`config.mk`:
```
export PLATFORM = asap7
export DESIGN_NAME = hazard_fwd_unit
export DESIGN_NICKNAME = d
export VERILOG_FILES = /design/src/rtl/rv32_pipe_pkg.sv /design/src/rtl/hazard_fwd_sel.sv /design/src/rtl/hazard_fwd_unit.sv
export SDC_FILE = /design/constraint.sdc
export NUM_CORES = 1
export LEC_CHECK = 0
export ABC_AREA = 1
export BUFFER_PORTS_ARGS = -buffer_cell BUFx2_ASAP7_75t_R
export CAP_MARGIN = 25
export CORE_MARGIN = 1.5
export CORE_UTILIZATION = 54
export CORNER = WC
export CTS_CLUSTER_SIZE = 24
export DETAILED_ROUTE_END_ITERATION = 10
export GPL_TIMING_DRIVEN = 0
export PLACE_DENSITY = 0.95
export SLEW_MARGIN = 40
export SYNTH_ARGS = -nofsm -noshare
export SYNTH_HDL_FRONTEND = slang
export SYNTH_SLANG_ARGS = --single-unit
export TNS_END_PERCENT = 20
```
`constraint.sdc`:
```
# times in ps, capacitances in fF
create_clock -name clk -period 1422 [get_ports clk]
set_clock_uncertainty 5 [all_clocks]
set_input_delay 71.1 -clock clk [delete_from_list [all_inputs] [get_ports clk]]
set_output_delay 71.1 -clock clk [all_outputs]
set_load 2 [all_outputs]
```
`src/rtl/rv32_pipe_pkg.sv`:
```
// Shared RV32 pipeline definitions: opcodes, forward sources,
// hazard FSM states and operand-usage decode helpers.
package rv32_pipe_pkg;

  localparam logic [6:0] OP     = 7'b0110011;
  localparam logic [6:0] OP_IMM = 7'b0010011;
  localparam logic [6:0] LUI    = 7'b0110111;
  localparam logic [6:0] AUIPC  = 7'b0010111;
  localparam logic [6:0] JAL    = 7'b1101111;
  localparam logic [6:0] JALR   = 7'b1100111;
  localparam logic [6:0] BRANCH = 7'b1100011;
  localparam logic [6:0] LOAD   = 7'b0000011;
  localparam logic [6:0] STORE  = 7'b0100011;

  typedef enum logic [1:0] {
    FWD_NONE,
    FWD_EXE,
    FWD_ACC,
    FWD_WB
  } fwd_src_t;

  typedef enum logic {
    ST_RUN,
    ST_FLUSH
  } hz_state_t;

  function automatic logic writes_rd(input logic [6:0] op);
    return op inside {OP, OP_IMM, LUI, AUIPC, JAL, JALR, LOAD};
  endfunction

  function automatic logic reads_rs1(input logic [6:0] op);
    return op inside {OP, OP_IMM, LOAD, STORE, BRANCH, JALR};
  endfunction

  function automatic logic reads_rs2(input logic [6:0] op);
    return op inside {OP, STORE, BRANCH};
  endfunction

  function automatic logic is_jump(input logic [6:0] op);
    return op inside {JAL, JALR};
  endfunction

endpackage

```
`src/rtl/hazard_fwd_sel.sv`:
```
// Per-operand forward selector: youngest matching writer wins,
// an EXE load match raises load_use instead of forwarding.
module hazard_fwd_sel
  import rv32_pipe_pkg::*;
#(
  parameter int XLEN    = 32,
  parameter int RADDR_W = 5
) (
  input  logic               rs_en,
  input  logic [RADDR_W-1:0] rs,
  input  logic [XLEN-1:0]    data_rf,
  input  logic               wr_exe,
  input  logic [RADDR_W-1:0] rd_exe,
  input  logic               ld_exe,
  input  logic [XLEN-1:0]    d_exe,
  input  logic               wr_acc,
  input  logic [RADDR_W-1:0] rd_acc,
  input  logic [XLEN-1:0]    d_acc,
  input  logic               wr_wb,
  input  logic [RADDR_W-1:0] rd_wb,
  input  logic [XLEN-1:0]    d_wb,
  output fwd_src_t           src,
  output logic [XLEN-1:0]    data,
  output logic               load_use,
  output logic               hit
);

  logic rd_ok;
  logic m_exe;
  logic m_acc;
  logic m_wb;

  assign rd_ok = rs_en && (rs != '0);
  assign m_exe = rd_ok && wr_exe && (rd_exe == rs);
  assign m_acc = rd_ok && wr_acc && (rd_acc == rs);
  assign m_wb  = rd_ok && wr_wb  && (rd_wb  == rs);
  assign hit   = m_exe || m_acc || m_wb;

  // Pick the youngest writer; a load still in EXE has no data yet
  always_comb begin
    src      = FWD_NONE;
    data     = data_rf;
    load_use = 1'b0;
    if (m_exe) begin
      if (ld_exe) begin
        load_use = 1'b1;
      end else begin
        src  = FWD_EXE;
        data = d_exe;
      end
    end else if (m_acc) begin
      src  = FWD_ACC;
      data = d_acc;
    end else if (m_wb) begin
      src  = FWD_WB;
      data = d_wb;
    end
  end

endmodule

```
`src/rtl/hazard_fwd_unit.sv`:
```
// RAW forwarding, load-use stall, branch redirect/flush control
// and saturating stall/flush counters for the 5-stage pipeline.
module hazard_fwd_unit
  import rv32_pipe_pkg::*;
#(
  parameter int XLEN      = 32,
  parameter int RADDR_W   = 5,
  parameter int FLUSH_CYC = 2,
  parameter int FWD_EN    = 1,
  parameter int CNT_W     = 16
) (
  input  logic             clk,
  input  logic             rst,
  input  logic [31:0]      instr_de,
  input  logic             valid_de,
  input  logic [XLEN-1:0]  data_a_de,
  input  logic [XLEN-1:0]  data_b_de,
  input  logic [31:0]      instr_exe,
  input  logic             valid_exe,
  input  logic [XLEN-1:0]  alu_out_exe,
  input  logic [XLEN-1:0]  pc_exe,
  input  logic             br_taken_exe,
  input  logic [31:0]      instr_acc,
  input  logic             valid_acc,
  input  logic [XLEN-1:0]  alu_out_acc,
  input  logic [XLEN-1:0]  dmem_out_acc,
  input  logic [XLEN-1:0]  pc_4_acc,
  input  logic [31:0]      instr_wb,
  input  logic             valid_wb,
  input  logic [XLEN-1:0]  data_d_wb,
  output logic [XLEN-1:0]  data_a_mgr,
  output logic [XLEN-1:0]  data_b_mgr,
  output logic             hazard_a,
  output logic             hazard_b,
  output logic             stall,
  output logic             pc_sel,
  output logic             false_path,
  output logic [CNT_W-1:0] stall_cnt,
  output logic [CNT_W-1:0] flush_cnt
);

  localparam logic [2:0] FC_LOAD = 3'(FLUSH_CYC - 1);

  hz_state_t state;
  logic [2:0] fcnt;

  logic [6:0] op_de, op_exe, op_acc, op_wb;
  logic [RADDR_W-1:0] rd_exe, rd_acc, rd_wb;
  logic de_ok, wr_exe, wr_acc, wr_wb, ld_exe;
  logic [XLEN-1:0] d_exe, d_acc;
  logic redirect, stall_raw;
  fwd_src_t src_a, src_b;
  logic [XLEN-1:0] sel_a, sel_b;
  logic lu_a, lu_b, hit_a, hit_b;
  logic unused;

  assign op_de  = instr_de[6:0];
  assign op_exe = instr_exe[6:0];
  assign op_acc = instr_acc[6:0];
  assign op_wb  = instr_wb[6:0];
  assign rd_exe = instr_exe[7 +: RADDR_W];
  assign rd_acc = instr_acc[7 +: RADDR_W];
  assign rd_wb  = instr_wb[7 +: RADDR_W];

  assign unused = ^{instr_de[31:25], instr_de[14:7],
                    instr_exe[31:12], instr_acc[31:12],
                    instr_wb[31:12]};

  assign de_ok  = !rst && valid_de && (state == ST_RUN);
  assign wr_exe = valid_exe && writes_rd(op_exe) && (rd_exe != '0);
  assign wr_acc = valid_acc && writes_rd(op_acc) && (rd_acc != '0);
  assign wr_wb  = valid_wb  && writes_rd(op_wb)  && (rd_wb  != '0);
  assign ld_exe = (op_exe == LOAD);

  assign d_exe = is_jump(op_exe) ? pc_exe + XLEN'(4) : alu_out_exe;
  assign d_acc = (op_acc == LOAD)  ? dmem_out_acc :
                 is_jump(op_acc)   ? pc_4_acc     : alu_out_acc;

  assign redirect = !rst && (state == ST_RUN) && valid_exe &&
                    (is_jump(op_exe) ||
                     ((op_exe == BRANCH) && br_taken_exe));

  hazard_fwd_sel #(.XLEN(XLEN), .RADDR_W(RADDR_W)) u_sel_a (
    .rs_en(de_ok && reads_rs1(op_de)),
    .rs(instr_de[15 +: RADDR_W]), .data_rf(data_a_de),
    .wr_exe(wr_exe), .rd_exe(rd_exe), .ld_exe(ld_exe), .d_exe(d_exe),
    .wr_acc(wr_acc), .rd_acc(rd_acc), .d_acc(d_acc),
    .wr_wb(wr_wb), .rd_wb(rd_wb), .d_wb(data_d_wb),
    .src(src_a), .data(sel_a), .load_use(lu_a), .hit(hit_a)
  );

  hazard_fwd_sel #(.XLEN(XLEN), .RADDR_W(RADDR_W)) u_sel_b (
    .rs_en(de_ok && reads_rs2(op_de)),
    .rs(instr_de[20 +: RADDR_W]), .data_rf(data_b_de),
    .wr_exe(wr_exe), .rd_exe(rd_exe), .ld_exe(ld_exe), .d_exe(d_exe),
    .wr_acc(wr_acc), .rd_acc(rd_acc), .d_acc(d_acc),
    .wr_wb(wr_wb), .rd_wb(rd_wb), .d_wb(data_d_wb),
    .src(src_b), .data(sel_b), .load_use(lu_b), .hit(hit_b)
  );

  // Without forwarding every match waits for the writer to retire
  always_comb begin
    if (FWD_EN != 0) begin
      hazard_a   = (src_a != FWD_NONE);
      hazard_b   = (src_b != FWD_NONE);
      data_a_mgr = sel_a;
      data_b_mgr = sel_b;
      stall_raw  = lu_a || lu_b;
    end else begin
      hazard_a   = 1'b0;
      hazard_b   = 1'b0;
      data_a_mgr = data_a_de;
      data_b_mgr = data_b_de;
      stall_raw  = hit_a || hit_b;
    end
  end

  assign stall      = stall_raw && !redirect;
  assign pc_sel     = redirect;
  assign false_path = !rst && (redirect || (state == ST_FLUSH));

  // Redirect FSM: hold the squash for the remaining flush cycles
  always_ff @(posedge clk) begin
    if (rst) begin
      state <= ST_RUN;
      fcnt  <= '0;
    end else begin
      unique case (state)
        ST_RUN: begin
          if (redirect && (FLUSH_CYC > 1)) begin
            fcnt  <= FC_LOAD;
            state <= ST_FLUSH;
          end
        end
        ST_FLUSH: begin
          fcnt <= fcnt - 3'd1;
          if (fcnt == 3'd1) state <= ST_RUN;
        end
        default: state <= ST_RUN;
      endcase
    end
  end

  // Saturating performance counters
  always_ff @(posedge clk) begin
    if (rst) begin
      stall_cnt <= '0;
      flush_cnt <= '0;
    end else begin
      if (stall && (stall_cnt != '1))
        stall_cnt <= stall_cnt + CNT_W'(1);
      if (pc_sel && (flush_cnt != '1))
        flush_cnt <= flush_cnt + CNT_W'(1);
    end
  end

endmodule

```
==> results.yml, run 1 <==
placement:
  portBuffers: 415
  placed_cell_area_um2: 165
  hpwlAfterDp_um: 4260
  place.gp.congestion: 0.645
yosys:
  synth_compound_area_frac: 0.438
  synth_comb_area_leader: "compound AO/OA/AOI/OAI gates"
  synthArstFlopShare: 0
  ys_ff_latch: 36
  synth_fa_ha_area_frac: 0
  synthCells: 1215
  synthTopCellsByArea: "OAI21x1 15%, NAND2x1 8.9%, DFFHQNx1 8.0%"
  yosysMostFrequentCell: "OAI21x1"
  yosys.area.top_type: "OAI21x1"
  synthXorXnorAreaFrac: 0.0746
  synth_top_cell_area_share: 0.154
  syn-num-nets: 1606
  ys.flop_type: "DFFHQNx1"
  yosysWarnings: 1
  synth-simple-area-share: 0.326
  yosysUniqueCellTypes: 31
  syn_avg_cell_area_um2: 0.108
  synth-seq-area-share: 0.0801
  synth_commonest_cells: "173 x OAI21x1, 133 x NAND2x1, 114 x NOR2x1"
  netlist_area_um2: 131
clock_network:
  clk_pin_slew_worst_paths_ps: 37
  cts_buffers: 5
  cts_setup_buffers: 0
  cts.repair.resized: 0
  clockBufferDepth: 2
  ctsHoldBuffers: 0
  cts.sinks: 36
  cts_root_buf: "BUFx4"
  clk_latency_ps: 81
  htreeDepth: 2
  cts_tree: "built"
power_and_ir_drop:
  ir_drop_mv: 0.517
  p_leak_nw: 2040
  p_per_area_mw_per_mm2: 564
critical_path:
  path_class: "input pin to output pin"
  critPathArrivalTime_ps: 637
  r2r-end: "stall_cnt[8]$_SDFFE_PP0P_"
  timing.rr.start: "stall_cnt[0]$_SDFFE_PP0P_"
  startpoint_type: "input pin"
  worstPathRequired_ps: 1346
  critPathMaxStageDelay_ps: 96
  slowest_stage: "NAND3x1"
  path_cells: "BUFx2 -> INVx1 -> NOR2x1 -> NAND3x1 -> INVx1 -> OAI21x1 -> AOI21x1 -> NAND3x1 -> INVx1 -> BUFx3 -> BUFx3 -> AOI211x1 -> OAI21x1 -> BUFx2"
  worstSetupEndpoint: "data_a_mgr[16]"
  path_depth: 14
  path_delay_family: "buffers and inverters"
  reg2reg_slack_ps: 825
  crit_path_start: "instr_acc[5]"
  worst_setup_path_end_kind: "output pin"
  crit_buf_inv: 7
  critPathMostFrequentCell: "INVx1"
  critPathMaxFanout: 10
  ff2ff_path_depth: 10
drt:
  ant_nets: 0
  num_vias: 13400
  via_per_inst: 7.66
  drc: 0
  drt_iter0_drc: 179
  routed_wl_um: 4880
  dr.pass1.iters: 6
  routedWlPerCell_um: 2.78
timing:
  fin_crit_sh: 0.502
  slew_headroom: 0.443
  worst_pin_slew_ps: 178
  timing.fmax_mhz: 1400
  fin_crit_ps: 713
  tns_ps: 0
  rsz0062_at_grt: "no"
  report.final.slew_viol_count: 0
  hold_violations: 0
  setup_viol: 0
grt:
  grt_pass1_wl_um: 7050
  overflow: 0
  grt_use_total: 0.162
  grt_max_degree: 13
  grt_pass1_vias: 12600
status:
  status: "finished, final reports clean"
cells_and_area:
  final_net_count: 2030
  nFillCells: 1211
  area_growth_pct: 26.7
  num_antenna_cells: 0
  final_area_um2: 166
  layout-drive-gt1-share: 0.442
die:
  num_io_pins: 492
  initial_core_util: 0.548
  die_w_um: 18.6
  die-height_um: 18.6
  die_area_um2: 345
  num_rows: 57
  design.core.area_um2: 239
run:
  drv_cap: 0
hold_path:
  min_path_type: "input pin to flip-flop"
  min_from: "rst"
cells in the final DEF (no fill, tap or decap), types with 2 or more instances in the layout:
| master | instances |
|---|---|
| OR4x1 | 2 |
| BUFx6f | 3 |
| AOI22x1 | 4 |
| XOR2x2 | 45 |
| OR2x2 | 2 |
| NOR3x1 | 11 |
| BUFx3 | 10 |
| INVx1 | 111 |
| NOR2x1 | 114 |
| BUFx4 | 6 |
| BUFx2 | 474 |
| OAI21x1 | 173 |
| DFFHQNx1 | 36 |
| NAND2x2 | 4 |
| AO21x1 | 90 |
| NAND3x1 | 47 |
| AOI21x1 | 88 |
| OA22x2 | 21 |
| AND4x1 | 7 |
| OR3x1 | 14 |
| AND2x2 | 51 |
| XNOR2x2 | 16 |
| OAI22x1 | 8 |
| AOI211x1 | 34 |
| INVx2 | 5 |
| AND3x1 | 43 |
| OA21x2 | 80 |
| NOR2x2 | 3 |
| NAND2x1 | 133 |
tightest hold or removal path, delay by kind of cell:
family	cells	cell delay, ps
AO/OA/AOI/OAI	1	28
AND/OR/NAND/NOR	1	12
buffers and inverters	1	33
power by group:
group	internal, mW	switching [mW]	total [mW]
sequential	0.0235	0.0000200	0.0236
clock	0.0130	0.00854	0.0216
combinational	0.0240	0.0225	0.0485
total	0.0605	0.0311	0.0937
cell families after synthesis:
group                  count (synthesis)
XOR/XNOR                              61
flip-flops                            36
AND/OR/NAND/NOR                      432
buffers and inverters                187
AO/OA/AOI/OAI                        499
how the worst min path moves through the flow:
stage	end	slack, ps	cells after the start
3_3_place_gp	flush_cnt[3]$_SDFFE_PP0P_	73	1
6_report	flush_cnt[6]$_SDFFE_PP0P_	33	3
5_1_grt	flush_cnt[6]$_SDFFE_PP0P_	34	3
3_5_place_dp	flush_cnt[3]$_SDFFE_PP0P_	74	1
2_1_floorplan	flush_cnt[3]$_SDFFE_PP0P_	71	1
4_1_cts	flush_cnt[6]$_SDFFE_PP0P_	33	3
final cells by class:
class / count / area, um^2 / area share
clock inverter: 1 / 0.0729 / 0.000439
clock buffer: 7 / 1.15 / 0.00694
sequential: 36 / 10.5 / 0.0632
inverter: 116 / 5.15 / 0.0310
multi-input combinational: 992 / 110 / 0.662
buffer: 71 / 5.54 / 0.0334
timing repair buffer: 417 / 30.4 / 0.183
tap: 114 / 3.32 / 0.0200
through the flow:
stage	setup WS (ps)	utilization	power [mW]	cells	hold WS, ps
final	709	0.694	0.0937	1754	32.7
after global routing	691	0.694	0.0956	1754	34.0
after CTS	718	0.693	0.0933	1752	33.3
after detailed placement	719	0.688	0.0727	1744	73.6
after global placement	728	0.688	0.0721	1744	72.8
after floorplan	849	-	0.0512	1215	70.6
layer usage:
layer,up-vias,part of all wire,GRT usage,wire length [um]
M3,1320,0.46,0.327,2220
M5,0,0.068,0.0583,330
M2,6872,0.30,0.325,1440
M4,234,0.18,0.0795,882
M6,0,0,0,0
M7,-,0,0,0
M1,5005,-,-,-
state kept, by name (all words and copies together) (netlist names):
signal	count
stall_cnt	16
flush_cnt	16
state	1
fcnt	3
Note: power is estimated with default switching activity, not from simulation.
==> inputs of run 2 (changes only) <==
--- a/config.mk
+++ b/config.mk
@@ -9,12 +9,12 @@
 export BUFFER_PORTS_ARGS = -buffer_cell BUFx2_ASAP7_75t_R
 export CAP_MARGIN = 25
 export CORE_MARGIN = 1.5
-export CORE_UTILIZATION = 54
+export CORE_UTILIZATION = 45
 export CORNER = WC
 export CTS_CLUSTER_SIZE = 24
 export DETAILED_ROUTE_END_ITERATION = 10
 export GPL_TIMING_DRIVEN = 0
-export PLACE_DENSITY = 0.95
+export PLACE_DENSITY = 0.92
 export SLEW_MARGIN = 40
 export SYNTH_ARGS = -nofsm -noshare
 export SYNTH_HDL_FRONTEND = slang
==> constraint.sdc (replaced) <==
# times in ps, capacitances in fF
create_clock -name clk -period 641 [get_ports clk]
set_clock_uncertainty 5 [all_clocks]
set_input_delay 32.05 -clock clk [delete_from_list [all_inputs] [get_ports clk]]
set_output_delay 32.05 -clock clk [all_outputs]
set_load 2 [all_outputs]
==> run 2 against run 1 <==
Final area is 1.2% higher. Critical path depth shrank 2. Utilization fell by 10 points. Hold slack worse by 15 ps. Highest routed layer is now M6. Clock power increased by 110%. First-iteration DRC count is 18% higher. Flip-flop and latch count is the same. Non-clock buffer count is 11 higher. Largest cell class unchanged. Die area rose by 17%.
==> results.yml, run 2 (synthesis results as in run 1) <==
die:
  initial_core_util: 0.460
  die_w_um: 20.1
  design.core.area_um2: 285
  num_io_pins: 492
  num_rows: 62
  die-height_um: 20.1
  die_area_um2: 403
drt:
  via_per_inst: 7.60
  drc: 0
  routed_wl_um: 4950
  num_vias: 13500
  drt_iter0_drc: 212
  ant_nets: 0
  dr.pass1.iters: 6
  routedWlPerCell_um: 2.79
placement:
  place_ws_ps: 10.6
  portBuffers: 415
  place.gp.congestion: 0.699
  hpwlAfterDp_um: 4360
clock_network:
  cts_tree: "built"
  cts_root_buf: "BUFx4"
  clockBufferDepth: 2
  htreeDepth: 2
  cts.sinks: 36
  cts_buffers: 5
  clk_pin_slew_worst_paths_ps: 35
  clk_latency_ps: 81
power_and_ir_drop:
  p_sw_mw: 0.0681
  pwr-share-clk: 0.221
  p_per_area_mw_per_mm2: 1200
  power_frac_comb: 0.520
  p_leak_nw: 2090
  internal-power_mw: 0.132
  switching_share: 0.336
  seqPwrFrac: 0.258
  ir_drop_mv: 1.08
timing:
  hold_violations: 0
  rsz0062_at_grt: "yes"
  slew_headroom: 0.458
  report.final.slew_viol_count: 0
  setup_ws_ps: 1.14
  worst_pin_slew_ps: 173
  fin_crit_sh: 0.998
  fin_crit_ps: 640
  timing.fmax_mhz: 1560
  setup_viol: 0
critical_path:
  critPathMaxFanout: 10
  worstPathRequired_ps: 604
  reg2reg_slack_ps: 47
  critPathArrivalTime_ps: 603
  crit_path_start: "instr_exe[1]"
  startpoint_type: "input pin"
  timing.rr.start: "stall_cnt[0]$_SDFFE_PP0P_"
  path_class: "input pin to output pin"
  worst_setup_path_end_kind: "output pin"
grt:
  overflow: 0
  grt_pass1_wl_um: 7150
  grt_max_degree: 12
  grt_pass1_vias: 12700
  grt_use_total: 0.141
cells_and_area:
  seq_area_um2: 10.5
  layout_common_cells: "472 x BUFx2, 173 x OAI21x1, 133 x NAND2x1"
  nFillCells: 1474
  multi_input_area_um2: 110
  mostFrequentLayoutCell: "BUFx2"
  num_antenna_cells: 0
  area_growth_pct: 28.2
  reg.largest.list: "flush_cnt x16, stall_cnt x16, fcnt x3"
  fin_util: 0.590
  final_net_count: 2041
  layout-drive-gt1-share: 0.448
hold_path:
  min_path_type: "input pin to flip-flop"
  min_from: "rst"
run:
  drv_cap: 0
status:
  status: "finished, final reports clean"
-- run 2: what timing repair did --
action                                  4_1_cts  5_1_grt
pin swaps                                     1        4
endpoints found under the setup margin       46       64
setup buffers                                 3        9
hold buffers                                  1        0
hold endpoints to repair                      4        0
resized for setup                            13       14
-- run 2: path summary, 6_finish.rpt --
check,depth (start not counted),to
min,4,flush_cnt[6]$_SDFFE_PP0P_
min reg2reg,1,flush_cnt[3]$_SDFFE_PP0P_
max reg2reg,10,stall_cnt[14]$_SDFFE_PP0P_
max,12,data_a_mgr[21]
-- run 2: power groups by stage --
stage                     Clock [mW]  Combinational, mW  Sequential [mW]
after floorplan                    0             0.0572           0.0544
after global placement             0              0.103           0.0544
after detailed placement           0              0.104           0.0544
after CTS                     0.0449              0.105           0.0523
after global routing          0.0468              0.109           0.0522
final                         0.0448              0.105           0.0523
-- run 2: worst max-delay path, cell delays in order --
cell     delay [ps]
BUFx2            23
AND2x2           37
NAND2x2          34
NOR2x2           44
NAND2x2          57
AOI21x1          65
NAND3x1         105
INVx2            76
AOI21x1          38
NAND2x1          23
NAND2x1          24
BUFx2            36
-- run 2: area by class of cell --
cell class                 count  area share
sequential                    36      0.0624
buffer                        71      0.0358
timing repair buffer         428       0.187
inverter                     116      0.0307
tap                          124      0.0215
multi-input combinational    992       0.656
clock buffer                   8     0.00676
-- run 2: routing by layer --
layer | part of all wire | vias to the layer above | wire length [um] | global-route usage
M7 | 0 | - | 0 | 0
M2 | 0.31 | 6917 | 1510 | 0.279
M5 | 0.076 | 12 | 378 | 0.0628
M1 | - | 5026 | - | -
M4 | 0.16 | 252 | 803 | 0.0685
M3 | 0.45 | 1290 | 2250 | 0.281
M6 | 0.00081 | 0 | 4 | 0
-- run 2: metrics by stage --
| step | std cells | setup TNS, ps | total power [mW] | hold WS (ps) | cell area [um^2] |
|---|---|---|---|---|---|
| finish | 1775 | 0 | 0.202 | 17.7 | 168 |
| CTS | 1766 | -0.386 | 0.202 | 16.5 | 167 |
| floorplan | 1215 | 0 | 0.112 | 70.6 | 131 |
| global placement | 1754 | 0 | 0.157 | 73.0 | 165 |
| global route | 1775 | -201 | 0.208 | 16.4 | 168 |
| detailed placement | 1754 | 0 | 0.159 | 74.9 | 165 |
